===== src/rtl/vexec_pkg.sv =====
// Shared types for the vector execute stage: opcode and FSM state encodings.
package vexec_pkg;

    typedef enum logic [3:0] {
        ADD = 4'd0,
        SUB = 4'd1,
        AND = 4'd2,
        OR  = 4'd3,
        XOR = 4'd4,
        SLL = 4'd5,
        SRL = 4'd6,
        MOV = 4'd7,
        MUL = 4'd8
    } vexec_op_t;

    typedef enum logic [1:0] {
        IDLE = 2'd0,
        BUSY = 2'd1,
        HOLD = 2'd2
    } vexec_state_t;

endpackage


===== src/rtl/vexec_lane.sv =====
// One lane of the execute stage: combinational ALU plus, when VEXEC_MUL_EN is
// defined, an iterative shift-add multiplier retiring one multiplier bit per cycle.
module vexec_lane
    import vexec_pkg::*;
#(
    parameter int registerSize = 8
) (
`ifdef VEXEC_MUL_EN
    input  logic                    clk,
    input  logic                    mul_load_i,
    input  logic                    mul_step_i,
    output logic [registerSize-1:0] mul_o,
`endif
    input  vexec_op_t               op_i,
    input  logic [registerSize-1:0] a_i,
    input  logic [registerSize-1:0] b_i,
    output logic [registerSize-1:0] alu_o
);

    // Shifts by the full lane value: amounts >= registerSize naturally yield 0.
    always_comb begin
        alu_o = '0;
        case (op_i)
            ADD:     alu_o = a_i + b_i;
            SUB:     alu_o = a_i - b_i;
            AND:     alu_o = a_i & b_i;
            OR:      alu_o = a_i | b_i;
            XOR:     alu_o = a_i ^ b_i;
            SLL:     alu_o = a_i << b_i;
            SRL:     alu_o = a_i >> b_i;
            MOV:     alu_o = a_i;
            default: alu_o = '0;
        endcase
    end

`ifdef VEXEC_MUL_EN
    logic [registerSize-1:0] acc_q, acc_d;
    logic [registerSize-1:0] mcand_q, mcand_d;
    logic [registerSize-1:0] mplier_q, mplier_d;

    always_comb begin
        acc_d    = acc_q;
        mcand_d  = mcand_q;
        mplier_d = mplier_q;
        if (mul_load_i) begin
            acc_d    = '0;
            mcand_d  = a_i;
            mplier_d = b_i;
        end else if (mul_step_i) begin
            acc_d    = acc_q + (mplier_q[0] ? mcand_q : '0);
            mcand_d  = mcand_q << 1;
            mplier_d = mplier_q >> 1;
        end
    end

    always_ff @(posedge clk) begin
        acc_q    <= acc_d;
        mcand_q  <= mcand_d;
        mplier_q <= mplier_d;
    end

    assign mul_o = acc_q;
`endif

endmodule


===== src/rtl/vector_execute_stage.sv =====
// Vector execute stage: lane-wise ALU and (with VEXEC_MUL_EN) multi-cycle MUL,
// valid/ready handshake on both sides, registered results for write-back.
module vector_execute_stage
    import vexec_pkg::*;
#(
    parameter int registerSize = 8,
    parameter int vectorSize   = 4,
    parameter int regAddrBits  = 4
) (
    input  logic                               clk,
    input  logic                               rst,
    input  logic                               in_valid,
    output logic                               in_ready,
    input  logic [3:0]                         op,
    input  logic                               isVec,
    input  logic                               useImm,
    input  logic [registerSize-1:0]            imm,
    input  logic [vectorSize*registerSize-1:0] operand1,
    input  logic [vectorSize*registerSize-1:0] operand2,
    input  logic [regAddrBits-1:0]             regToWrite,
    output logic                               out_valid,
    input  logic                               out_ready,
    output logic [vectorSize*registerSize-1:0] result,
    output logic [regAddrBits-1:0]             out_reg,
    output logic                               regWrEnSc,
    output logic                               regWrEnVec,
    output logic                               zeroFlag
);

    localparam int VW = vectorSize * registerSize;

    vexec_state_t state_q, state_d;
    vexec_op_t    op_e;
    logic         accept;
    logic         start_mul;
    logic         mul_done;

    logic [VW-1:0]          alu_vec, alu_masked;
    logic [VW-1:0]          result_q, result_d;
    logic [regAddrBits-1:0] out_reg_q, out_reg_d;
    logic                   isVec_q, isVec_d;
    logic                   zero_q, zero_d;

    assign op_e   = vexec_op_t'(op);
    assign accept = in_valid & in_ready;

`ifdef VEXEC_MUL_EN
    localparam int CNT_W = $clog2(registerSize + 1);

    logic [VW-1:0]    mul_vec, mul_masked;
    logic [CNT_W-1:0] cnt_q;
    logic             mul_step;

    assign start_mul = (op_e == MUL);
    assign mul_done  = (state_q == BUSY) && (cnt_q == CNT_W'(registerSize));
    assign mul_step  = (state_q == BUSY) && !mul_done;

    always_ff @(posedge clk) begin
        if (rst) begin
            cnt_q <= '0;
        end else if (accept && start_mul) begin
            cnt_q <= '0;
        end else if (mul_step) begin
            cnt_q <= cnt_q + 1'b1;
        end
    end
`else
    assign start_mul = 1'b0;
    assign mul_done  = 1'b0;
`endif

    for (genvar g = 0; g < vectorSize; g++) begin : g_lane
        logic [registerSize-1:0] b_eff;
        assign b_eff = useImm ? imm : operand2[g*registerSize +: registerSize];

        vexec_lane #(.registerSize(registerSize)) u_lane (
`ifdef VEXEC_MUL_EN
            .clk        (clk),
            .mul_load_i (accept && start_mul),
            .mul_step_i (mul_step),
            .mul_o      (mul_vec[g*registerSize +: registerSize]),
`endif
            .op_i       (op_e),
            .a_i        (operand1[g*registerSize +: registerSize]),
            .b_i        (b_eff),
            .alu_o      (alu_vec[g*registerSize +: registerSize])
        );

        // Scalar ops only drive lane 0; upper lanes read back as zero.
        assign alu_masked[g*registerSize +: registerSize] =
            (isVec || g == 0) ? alu_vec[g*registerSize +: registerSize] : '0;
`ifdef VEXEC_MUL_EN
        assign mul_masked[g*registerSize +: registerSize] =
            (isVec_q || g == 0) ? mul_vec[g*registerSize +: registerSize] : '0;
`endif
    end

    always_ff @(posedge clk) begin
        if (rst) begin
            state_q <= IDLE;
        end else begin
            state_q <= state_d;
        end
    end

    always_comb begin
        state_d = state_q;
        case (state_q)
            IDLE: if (accept) state_d = start_mul ? BUSY : HOLD;
            BUSY: if (mul_done) state_d = HOLD;
            HOLD: if (out_ready) state_d = accept ? (start_mul ? BUSY : HOLD) : IDLE;
            default: state_d = IDLE;
        endcase
    end

    always_comb begin
        in_ready   = !rst && ((state_q == IDLE) || ((state_q == HOLD) && out_ready));
        out_valid  = (state_q == HOLD);
        regWrEnSc  = out_valid && !isVec_q;
        regWrEnVec = out_valid && isVec_q;
    end

    // Output registers only move on accept or multiply completion, so they hold under backpressure.
    always_comb begin
        result_d  = result_q;
        out_reg_d = out_reg_q;
        isVec_d   = isVec_q;
        if (accept) begin
            out_reg_d = regToWrite;
            isVec_d   = isVec;
            if (!start_mul) begin
                result_d = alu_masked;
            end
        end
`ifdef VEXEC_MUL_EN
        if (mul_done) begin
            result_d = mul_masked;
        end
`endif
        zero_d = (result_d == '0);
    end

    always_ff @(posedge clk) begin
        if (rst) begin
            result_q  <= '0;
            out_reg_q <= '0;
            isVec_q   <= 1'b0;
            zero_q    <= 1'b1;
        end else begin
            result_q  <= result_d;
            out_reg_q <= out_reg_d;
            isVec_q   <= isVec_d;
            zero_q    <= zero_d;
        end
    end

    assign result   = result_q;
    assign out_reg  = out_reg_q;
    assign zeroFlag = zero_q;

endmodule


===== config.mk =====
export PLATFORM = ihp-sg13g2
export DESIGN_NAME = vector_execute_stage
export DESIGN_NICKNAME = d
export VERILOG_FILES = /design/src/rtl/vexec_pkg.sv /design/src/rtl/vexec_lane.sv /design/src/rtl/vector_execute_stage.sv
export SDC_FILE = /design/constraint.sdc
export NUM_CORES = 1
export LEC_CHECK = 0
export ABC_AREA = 1
export BUFFER_PORTS_ARGS = -buffer_cell sg13g2_buf_2
export CAP_MARGIN = 30
export CORE_MARGIN = 20
export CORE_UTILIZATION = 60
export CTS_CLUSTER_SIZE = 4
export DETAILED_ROUTE_END_ITERATION = 16
export HOLD_SLACK_MARGIN = 0.1
export PLACE_DENSITY_LB_ADDON = 0.3
export SLEW_MARGIN = 15
export SYNTH_ARGS = -nofsm -noshare
export SYNTH_HDL_FRONTEND = slang
export SYNTH_SLANG_ARGS = --single-unit

===== constraint.sdc =====
create_clock -name clk -period 2.52 [get_ports clk]
set_clock_uncertainty 0.2 [all_clocks]
set_input_delay 0 -clock clk [delete_from_list [all_inputs] [get_ports clk]]
set_output_delay 0 -clock clk [all_outputs]
set_load 0.02 [all_outputs]

==> results of run 1 <==
==> repair_timing <==
action                                 4_1_cts  5_1_grt
gates resized for setup                      0       10
endpoints found under the hold margin       31        0
hold buffers                                17        0
setup endpoints to repair                    0        3
setup buffers                                0        6
==> Yosys cell counts, types with 2 or more instances <==
cell type,n
nand3_1,96
a221oi_1,32
xor2_1,3
xnor2_1,42
nand2b_1,30
nor3_1,23
nand2_1,275
buf_1,29
a21o_1,2
a22oi_1,32
buf_16,2
buf_4,5
and2_1,10
buf_8,4
nor2_1,134
nor2b_1,26
buf_2,16
inv_1,131
a21oi_2,15
nand4_1,14
o21ai_1,85
nand3b_1,7
nor2_2,9
nor3_2,4
nand2_2,46
inv_4,5
a21oi_1,103
dfrbpq_1,39
inv_2,14
==> area by class of cell <==
| class | instances | area [um2] |
|---|---|---|
| fill | 1133 | 5539 |
| tie | 39 | 283.0 |
| clock buffer | 9 | 212.3 |
| sequential | 39 | 1911 |
| clock inverter | 1 | 5.443 |
| inverter | 150 | 869.1 |
| timing repair buffer | 244 | 2230 |
| multi-input combinational | 991 | 9023 |
==> cells by family (layout without fill, tap and decap cells) <==
group | Yosys count | in the layout | share of synthesized area [%]
simple gates | 677 | 677 | 45.04
compound gates | 269 | 269 | 22.26
buf+inv | 206 | 404 | 11.96
xor+xnor | 45 | 45 | 5.268
flops | 39 | 39 | 15.41
other cells | 1 | 39 | 0.05854
==> layer usage <==
metal	vias to the layer above	GRT usage [%]	share of wire (%)
Metal4	24	0.6584	11
Metal1	4531	-	-
Metal2	4173	35.80	46
Metal3	728	21.82	43
Metal5	-	0	0.47
==> power by group through the flow <==
stage	Clock, W	Sequential [W]	Combinational [W]
floorplan	0	0.000892	0.000532
global placement	0	0.000881	0.000735
detailed placement	0	0.000881	0.000756
CTS	0.000425	0.000874	0.000776
global route	0.000445	0.000876	0.000881
finish	0.000426	0.000875	0.000809
==> stage by stage <==
| step | worst slack [ns] | instances | setup TNS (ns) |
|---|---|---|---|
| final | 0.05614 | 1473 | 0 |
| after floorplan | 0.5548 | 1275 | 0 |
| after CTS | 0.08074 | 1467 | 0 |
| after global routing | -0.07318 | 1473 | -0.07318 |
| after detailed placement | 0.06670 | 1440 | 0 |
| after global placement | 0.1127 | 1440 | 0 |
==> worst max-delay path by stage <==
| stage | end | slack, ns | depth (start not counted) |
|---|---|---|---|
| floorplan | zeroFlag | 0.55 | 17 |
| global route | result[23] | -0.07 | 21 |
| detailed placement | zeroFlag | 0.07 | 23 |
| global placement | zeroFlag | 0.11 | 23 |
| finish | result[23] | 0.06 | 22 |
| CTS | result[23] | 0.08 | 21 |
==> worst max-delay path, delay by kind of cell <==
kind	cells	cell delay, ns
AND/OR/NAND/NOR	13	0.94
buffers and inverters	5	0.90
AO/OA/AOI/OAI	4	0.48
==> flow_summary.json, run 1 <==
{
  "cp-start-kind": "input pin",
  "wirelength_mm": 36.62,
  "insertion_delay_ns": 0.17,
  "core_area_um2": 20070,
  "dpl-instance-area_um2": 13950,
  "area.growth.synth_to_final_pct": 17.21,
  "drc": 0,
  "synth-seq-cells": 39,
  "critical_path_class": "in -> reg",
  "die_area_um2": 33770,
  "synth_top_area_cell": "nand2_1",
  "drive_gt1_share_pct": 16.97,
  "taps": 0,
  "p_int_w": 0.001420,
  "grtUsageTotal_pct": 14.13,
  "synth.cell_area_um2": 12400,
  "ios": 127,
  "syn_inst": 1237,
  "combPwrFrac_pct": 38.3,
  "design_area_um2": 14530,
  "r2r_setup_slack_ns": 0.17,
  "drv_slew": 0,
  "drt_iter0_drc": 914,
  "p_sw_share_pct": 32.66,
  "cts_buffers": 9,
  "wl_metal4_mm": 3.882,
  "final.min_clock_period_ns": 2.464,
  "fin_util_pct": 72.40,
  "slew_headroom_pct": 83.48,
  "drv_fanout": 0,
  "antenna_found_initial": 0,
  "leakage_nw": 412.0,
  "wl_metal2_mm": 16.95,
  "portBuffers": 126,
  "yosysSeqAreaShare_pct": 15.41,
  "fp.dieH_um": 183.8,
  "synth_area_leaders": "nand2_1, dfrbpq_1, nor2_1, a21oi_1, nand3_1",
  "critical_path_arrival_ns": 2.32,
  "setup_viol_count_final": 0,
  "wl_metal3_mm": 15.61,
  "ys_types": 33,
  "maxCapViolCount": 0,
  "hold_path_depth": 5,
  "dp_hpwl_mm": 30.09,
  "holdCritStartpoint": "operand1[24]",
  "final_common_cell": "nand2_1",
  "h-tree-depth": 3,
  "whs_ns": 0.09688,
  "reg2reg_depth": 17,
  "final.period_utilization_pct": 97.77,
  "critical-path-slowest-cell": "dlygate4sd3_1",
  "start_util_pct": 61.77,
  "status": "finished, final reports clean",
  "diodes": 0,
  "wl_per_cell_um": 24.86,
  "p_sw_w": 0.0006890,
  "die_w_um": 183.8,
  "syn_avg_cell_area_um2": 10.02,
  "fmax_mhz": 405.9,
  "largest_reg_flops": 32,
  "cts-root-buf": "buf_8",
  "dr.pass1.iters": 5,
  "cts.clk_slew.worst_paths_ns": 0.03,
  "yosys_warnings": 1,
  "p_per_area_nw_per_um2": 145.2,
  "synth_top_area_share_pct": 16.10,
  "hold_viol_final": 0,
  "layout_common_cells": "nand2_1, buf_2, nor2_1",
  "max-vdd-ir-drop_v": 0.006184,
  "hp-class": "in -> reg",
  "cts_buffer_depth": 2,
  "required_ns": 2.37,
  "cts.sinks": 39,
  "cp_max_fo": 8,
  "grt_max_degree": 9,
  "path_cells": "buf_2 > buf_4 > o21ai_1 > buf_2 > buf_1 > nand2_1 > a21oi_1 > o21ai_1 > nand2_2 > nand2_1 > nand2_2 > nand2_2 > nand2_2 > nand2_1 > nand2_2 > nand2_1 > nand2_1 > nand3_1 > nand2_1 > nand2_2 > a21oi_1 > dlygate4sd3_1",
  "vias": 9456,
  "via_per_inst": 6.420,
  "r2r-start": "state_q[1]",
  "power_w": 0.002110,
  "crit_start": "useImm",
  "pwr-share-seq_pct": 41.5,
  "grt_pass1_vias": 8668,
  "cts_tree": "done",
  "overflow": 0,
  "crit_path_end_kind": "flip-flop",
  "power.share.clock_pct": 20.2,
  "nets": 1560,
  "slowest_delay_ns": 0.37,
  "gp_congestion": 0.5721,
  "rr_endpoint": "zeroFlag",
  "synth_ff_type": "dfrbpq_1",
  "min_to": "result[24]",
  "tightest_slew_ns": 0.4143,
  "postRouteAntennaNets": 0,
  "grt_pass1_wl_mm": 55.89,
  "fp-row-count": 37
}
Power figures use the tool's default switching activity.
==> run 2: changes to the inputs <==
- ABC_AREA: 1 -> unset
- CAP_MARGIN: 30 -> 15
- clock period: 2.52 -> 2.3 ns (I/O delays scaled with it)
==> run 2 against run 1 <==
Effect of this change:
- the run now ends with setup timing unresolved
- critical endpoint is now zeroFlag
- global-route usage increased by 4.2 points
- count of clock-buffer cells in the layout did not move
- largest cell class unchanged
- area after synthesis increased by 25%
- power grew 47%
==> flow_summary.json, run 2 <==
{
  "status": "complete, but fails checks",
  "violations": "setup timing",
  "power_w": 0.003101,
  "path_cells": "buf_4 > buf_8 > buf_8 > mux2_1 > and3_1 > a22oi_1 > and4_2 > nor4_2 > buf_2 > buf_2 > nor2_2 > xnor2_1 > a221oi_1 > buf_2 > and4_1 > nand4_1 > nor4_2 > nand3_1 > o21ai_1",
  "cp.buffers_inverters": 6,
  "synth_ff_type": "dfrbpq_1",
  "start_util_pct": 62.37,
  "fin_ws_ns": -0.4152,
  "p_sw_w": 0.001160,
  "vias": 13920,
  "cts_buffer_depth": 2,
  "grt_pass1_vias": 11920,
  "combPwrFrac_pct": 52.4,
  "p_sw_share_pct": 37.42,
  "synth_comb_area_leader": "simple AND/OR/NAND/NOR gates",
  "ios": 127,
  "drv_fanout": 0,
  "dr.pass1.iters": 6,
  "nets": 1954,
  "gp_congestion": 0.6022,
  "overflow": 0,
  "r2r_setup_slack_ns": -0.35,
  "regArea_um2": 1911,
  "wirelength_mm": 60.70,
  "power.share.clock_pct": 16.5,
  "synth_top_area_share_pct": 12.37,
  "synth_common_cells": "o21ai_1, a21oi_1, nand2_1",
  "largest_reg_flops": 32,
  "die_area_um2": 40190,
  "fp.dieH_um": 200.5,
  "syn_avg_cell_area_um2": 11.78,
  "h-tree-depth": 3,
  "area.growth.synth_to_final_pct": 30.16,
  "cts-root-buf": "buf_8",
  "layout_common_cells": "buf_1, buf_2, o21ai_1",
  "final_common_cell": "buf_1",
  "critical-path-slowest-cell": "and4_2",
  "synth.cell_area_um2": 15450,
  "fp-row-count": 41,
  "leakage_nw": 444.6,
  "filler_cell_count": 1023,
  "design_area_um2": 20110,
  "dpl-instance-area_um2": 19250,
  "dp_hpwl_mm": 44.23,
  "wl_per_cell_um": 32.51,
  "max-vdd-ir-drop_v": 0.006893,
  "yosys_warnings": 1,
  "fin_setup_tns_ns": -0.7010,
  "ys_types": 41,
  "synth_xor_xnor_area_share_pct": 7.987,
  "maxCapViolCount": 0,
  "grt_pass1_wl_mm": 84.27,
  "critPathMostFrequentCell": "buf_2",
  "synth_top_area_cell": "dfrbpq_1",
  "rsz0062_at_grt": "true",
  "cts.sinks": 39,
  "diodes": 0,
  "grtUsageTotal_pct": 18.30,
  "critical_path_class": "in -> reg",
  "final.period_utilization_pct": 118.1,
  "synth-seq-cells": 39,
  "fmax_mhz": 368.3,
  "hold_viol_final": 0,
  "critical-path-top-delay-family": "simple AND/OR/NAND/NOR gates",
  "synth_area_leaders": "dfrbpq_1, o21ai_1, mux2_1, a21oi_1, xnor2_1",
  "core_area_um2": 24770,
  "yosysSeqAreaShare_pct": 12.37,
  "yosysMostFrequentCell": "o21ai_1",
  "taps": 0,
  "setup_viol_count_final": 3,
  "via_per_inst": 7.457,
  "p_per_area_nw_per_um2": 154.2,
  "die_w_um": 200.5,
  "fin_util_pct": 81.18,
  "synth_compound_area_share_pct": 27.43,
  "muxShareOfSynthArea_pct": 11.11,
  "final.min_clock_period_ns": 2.715,
  "hp-class": "reg -> reg",
  "drive_gt1_share_pct": 16.18,
  "portBuffers": 126,
  "crit_path_end_kind": "flip-flop",
  "slowest_delay_ns": 0.27,
  "cp-start-kind": "input pin",
  "insertion_delay_ns": 0.18,
  "drt_iter0_drc": 1967,
  "cts.clk_slew.worst_paths_ns": 0.03,
  "multi_input_area_um2": 11690,
  "critical_path_arrival_ns": 2.55,
  "cp_max_fo": 7,
  "drc": 0,
  "slew_headroom_pct": 83.65,
  "required_ns": 2.14,
  "dp_slack_ns": -0.3827,
  "drv_slew": 0,
  "grt_max_degree": 9,
  "cts_tree": "done",
  "pwr-share-seq_pct": 31.1,
  "postRouteAntennaNets": 0,
  "synthSimpleGateAreaFrac_pct": 28.37,
  "p_int_w": 0.001940,
  "antenna_found_initial": 0,
  "tightest_slew_ns": 0.4101,
  "syn_inst": 1311,
  "cts_buffers": 9
}
-- run 2: cell types whose count changed after synthesis, moves of 32 or more --
| cell | previous run | this run |
|---|---|---|
| nand2_1 | 275 | 110 |
| buf_1 | 29 | 100 |
| inv_1 | 131 | 66 |
| mux2_1 | 0 | 62 |
| o21ai_1 | 85 | 133 |
| nand3_1 | 96 | 50 |
| nand2_2 | 46 | 3 |
| a22oi_1 | 32 | 64 |
-- run 2: kinds of logic (layout without fill, tap and decap cells) --
| family | count (synthesis) | after routing |
|---|---|---|
| AO/OA/AOI/OAI | 406 | 406 |
| XOR/XNOR | 85 | 85 |
| buffers and inverters | 212 | 730 |
| flip-flops | 39 | 39 |
| multiplexers | 78 | 78 |
| other | 1 | 39 |
| AND/OR/NAND/NOR | 490 | 490 |
-- run 2: power groups by stage --
stage	clock (W)	sequential, W	combinational [W]
detailed placement	0	0.000970	0.00144
floorplan	0	0.000980	0.000916
finish	0.000513	0.000964	0.00162
global route	0.000522	0.000964	0.00170
CTS	0.000484	0.000962	0.00148
global placement	0	0.000969	0.00138
-- run 2: worst reg2reg max path, stage by stage, from the launching register on --
cell	delay (ns)
dfrbpq_1	0.20
nand2b_1	0.10
buf_1	0.13
nand2_1	0.09
buf_8	0.10
nor2_1	0.11
nand2_1	0.09
buf_2	0.17
nor4_1	0.12
a221oi_1	0.15
nand3_1	0.25
nor4_2	0.19
nand4_1	0.20
nor4_2	0.17
nand3_1	0.13
o21ai_1	0.13
-- run 2: stage by stage --
| step | hold WS (ns) | std cells |
|---|---|---|
| 6_report | 0.1300 | 1867 |
| 3_3_place_gp | -0.03932 | 1814 |
| 2_1_floorplan | -0.1044 | 1349 |
| 4_1_cts | 0.1060 | 1850 |
| 3_5_place_dp | -0.03573 | 1814 |
| 5_1_grt | 0.1423 | 1867 |
-- run 2: cell type report --
| class | instances | share of cell area [%] |
|---|---|---|
| multi-input cells | 1059 | 58.13 |
| repair buffers | 653 | 28.03 |
| flip-flops and latches | 39 | 9.501 |
| inverters | 67 | 1.841 |
| tie cells | 39 | 1.408 |
| clock buffers | 9 | 1.056 |
| clock inverters | 1 | 0.02707 |
-- run 2: routing by layer --
metal   global-route usage (%)  up-vias  wire [um]
Metal5                  0.3340        -       1319
Metal1                       -     5787          -
Metal2                   44.75     6046      23190
Metal4                   5.947      233      13670
Metal3                   25.05     1857      22520
-- run 2: worst paths after layout --
path,to,start,cells after the start
hold / removal,out_reg[2],out_reg[2],2
hold reg to reg,out_reg[2],out_reg[2],2
setup / recovery,zeroFlag,useImm,19
setup reg to reg,zeroFlag,state_q[1],15
-- run 2: what timing repair did --
| action | 4_1_cts | 5_1_grt |
|---|---|---|
| pin swaps | 30 | 24 |
| resized for setup | 26 | 16 |
| endpoints found under the hold margin | 15 | 0 |
| hold buffers | 9 | 0 |
| setup buffers | 17 | 17 |
| cloned | 0 | 0 |
| setup endpoints to repair | 3 | 6 |
==> run 3: changes to the inputs <==
- CORE_MARGIN: 20 -> unset
- CORE_UTILIZATION: 60 -> 55
==> run 3 against run 2 <==
Effect of this change:
- the run still ends with setup timing unresolved
- largest cell class unchanged
- fmax rose by 6.2%
- global-route usage fell by 1.7 points
- combinational power decreased by 4%
- register-to-register slack gained 0.21 ns
- sequential cell count stayed put
- cell count is 0.64% higher
- first-iteration DRC count fell by 26%
==> flow_summary.json, run 3 (synthesized netlist as in run 2, its figures left out) <==
{
  "cp_max_fo": 5,
  "rsz0062_at_grt": "true",
  "portBuffers": 126,
  "via_per_inst": 6.672,
  "gp_congestion": 0.5890,
  "cts_buffer_depth": 2,
  "dp_slack_ns": -0.3501,
  "cts_buffers": 9,
  "p_per_area_nw_per_um2": 148.8,
  "cp.buffers_inverters": 4,
  "antenna_found_initial": 0,
  "slew_headroom_pct": 85.07,
  "crit_cells": 17,
  "crit_path_end_kind": "flip-flop",
  "drv_fanout": 0,
  "r2r-start": "state_q[1]",
  "postRouteAntennaNets": 0,
  "hold_viol_final": 0,
  "start_util_pct": 56.90,
  "fmax_mhz": 391.0,
  "area.growth.synth_to_final_pct": 31.09,
  "grtUsageTotal_pct": 16.61,
  "hp-class": "reg -> reg",
  "drc": 0,
  "fin_ws_ns": -0.2577,
  "final.min_clock_period_ns": 2.558,
  "dr.pass1.iters": 5,
  "critical-path-top-delay-family": "compound AO/OA/AOI/OAI gates",
  "drive_gt1_share_pct": 15.65,
  "dp_hpwl_mm": 42.75,
  "drt_iter0_drc": 1456,
  "die_area_um2": 41050,
  "cts-root-buf": "buf_8",
  "crit_end": "zeroFlag",
  "cts.sinks": 39,
  "max-vdd-ir-drop_v": 0.004076,
  "grt_pass1_wl_mm": 79.62,
  "wl_metal2_mm": 23.05,
  "wirelength_mm": 53.17,
  "dpl-instance-area_um2": 19270,
  "ios": 127,
  "vias": 12540,
  "maxCapViolCount": 0,
  "tightest_slew_ns": 0.3743,
  "critical_path_arrival_ns": 2.40,
  "rr_endpoint": "zeroFlag",
  "crit_start": "op[2]",
  "r2r_setup_slack_ns": -0.14,
  "reg2reg_depth": 13,
  "final_common_cell": "buf_1",
  "drv_slew": 0,
  "fp-row-count": 43,
  "critical_path_class": "in -> reg",
  "design_area_um2": 20250,
  "leakage_nw": 555.6,
  "die_w_um": 202.6,
  "fp.dieH_um": 202.6,
  "overflow": 0,
  "required_ns": 2.14,
  "insertion_delay_ns": 0.18,
  "status": "complete, but fails checks",
  "path_cells": "buf_8 > nor2_2 > buf_2 > a221oi_1 > buf_1 > xnor2_1 > a21o_1 > xor2_1 > a221oi_1 > buf_2 > a21o_1 > nand4_1 > nor4_2 > nand4_1 > nor4_2 > nand3_1 > o21ai_1",
  "slowest_delay_ns": 0.28,
  "nets": 1966,
  "taps": 0,
  "grt_max_degree": 9,
  "violations": "setup timing",
  "setup_viol_count_final": 3,
  "cp-start-kind": "input pin",
  "layout_common_cells": "buf_1, buf_2, o21ai_1",
  "core_area_um2": 27150,
  "grt_pass1_vias": 11380,
  "wl_per_cell_um": 28.30,
  "wl_metal4_mm": 8.602,
  "final.period_utilization_pct": 111.2,
  "h-tree-depth": 3,
  "diodes": 0,
  "cts_tree": "done",
  "largest_reg_flops": 32,
  "critical-path-slowest-cell": "a221oi_1",
  "cts.clk_slew.worst_paths_ns": 0.03,
  "wl_metal3_mm": 21.28
}
-- run 3: cell count changes in the layout (fill, tap and decap cells not counted), sizes merged --
cell         delta
dlygate4sd3     +1
buf            +11
-- run 3: worst min path at each step --
stage / start / cells after the start / end / slack (ns)
2_1_floorplan: regToWrite[0] / 2 / out_reg[0] / -0.10
3_3_place_gp: regToWrite[1] / 3 / out_reg[1] / -0.04
3_5_place_dp: regToWrite[0] / 3 / out_reg[0] / -0.03
4_1_cts: out_reg[3] / 2 / out_reg[3] / 0.11
5_1_grt: out_reg[2] / 2 / out_reg[2] / 0.13
6_report: out_reg[2] / 2 / out_reg[2] / 0.11
-- run 3: through the flow --
| stage | utilization [%] | hold WS [ns] | cells | TNS (ns) | total power, W |
|---|---|---|---|---|---|
| after floorplan | - | -0.1044 | 1349 | 0 | 0.001896 |
| after global placement | 70.98 | -0.04076 | 1827 | -0.7293 | 0.002351 |
| after detailed placement | 70.98 | -0.03260 | 1827 | -1.090 | 0.002392 |
| after CTS | 73.32 | 0.1094 | 1856 | -0.1143 | 0.002913 |
| after global routing | 74.59 | 0.1318 | 1879 | -0.8122 | 0.003147 |
| final | 74.59 | 0.1105 | 1879 | -0.4591 | 0.003014 |
-- run 3: worst reg2reg max path: stages, from the launching register on --
cell and delay, ns:
dfrbpq_1 0.17, nand2b_1 0.05, buf_1 0.11, nand2_1 0.14, buf_8 0.13, buf_2 0.11
a221oi_1 0.26, and4_1 0.25, nand4_1 0.16, nor4_2 0.18, nand4_1 0.17, nor4_2 0.16
nand3_1 0.11, o21ai_1 0.10
-- run 3: layer usage --
metal | up-vias | track usage [%] | share of wire, %
Metal1 | 5818 | - | -
Metal2 | 5562 | 41.97 | 43
Metal3 | 1120 | 23.30 | 40
Metal4 | 36 | 3.679 | 16
Metal5 | - | 0.08434 | 0.46
-- run 3: what timing repair did --
item                                    in CTS  in global routing
hold buffers                                10                  0
hold endpoints to repair                    12                  0
gates resized for setup                     21                 33
endpoints found under the setup margin       2                  6
pin swaps                                   15                 48
setup buffers                                9                 26
-- run 3: final cells by class --
class,count,area (um2)
timing repair buffer,665,5748
clock buffer,9,212.3
tie,39,283.0
sequential,39,1911
fill,1335,6898
inverter,67,366.5
clock inverter,1,5.443
multi-input combinational,1059,11730
-- run 3: power by group --
group | internal, W | switching (W)
Sequential | 0.000950 | 0.0000135
Combinational | 0.000700 | 0.000849
Clock | 0.000289 | 0.000211
Total | 0.00194 | 0.00107
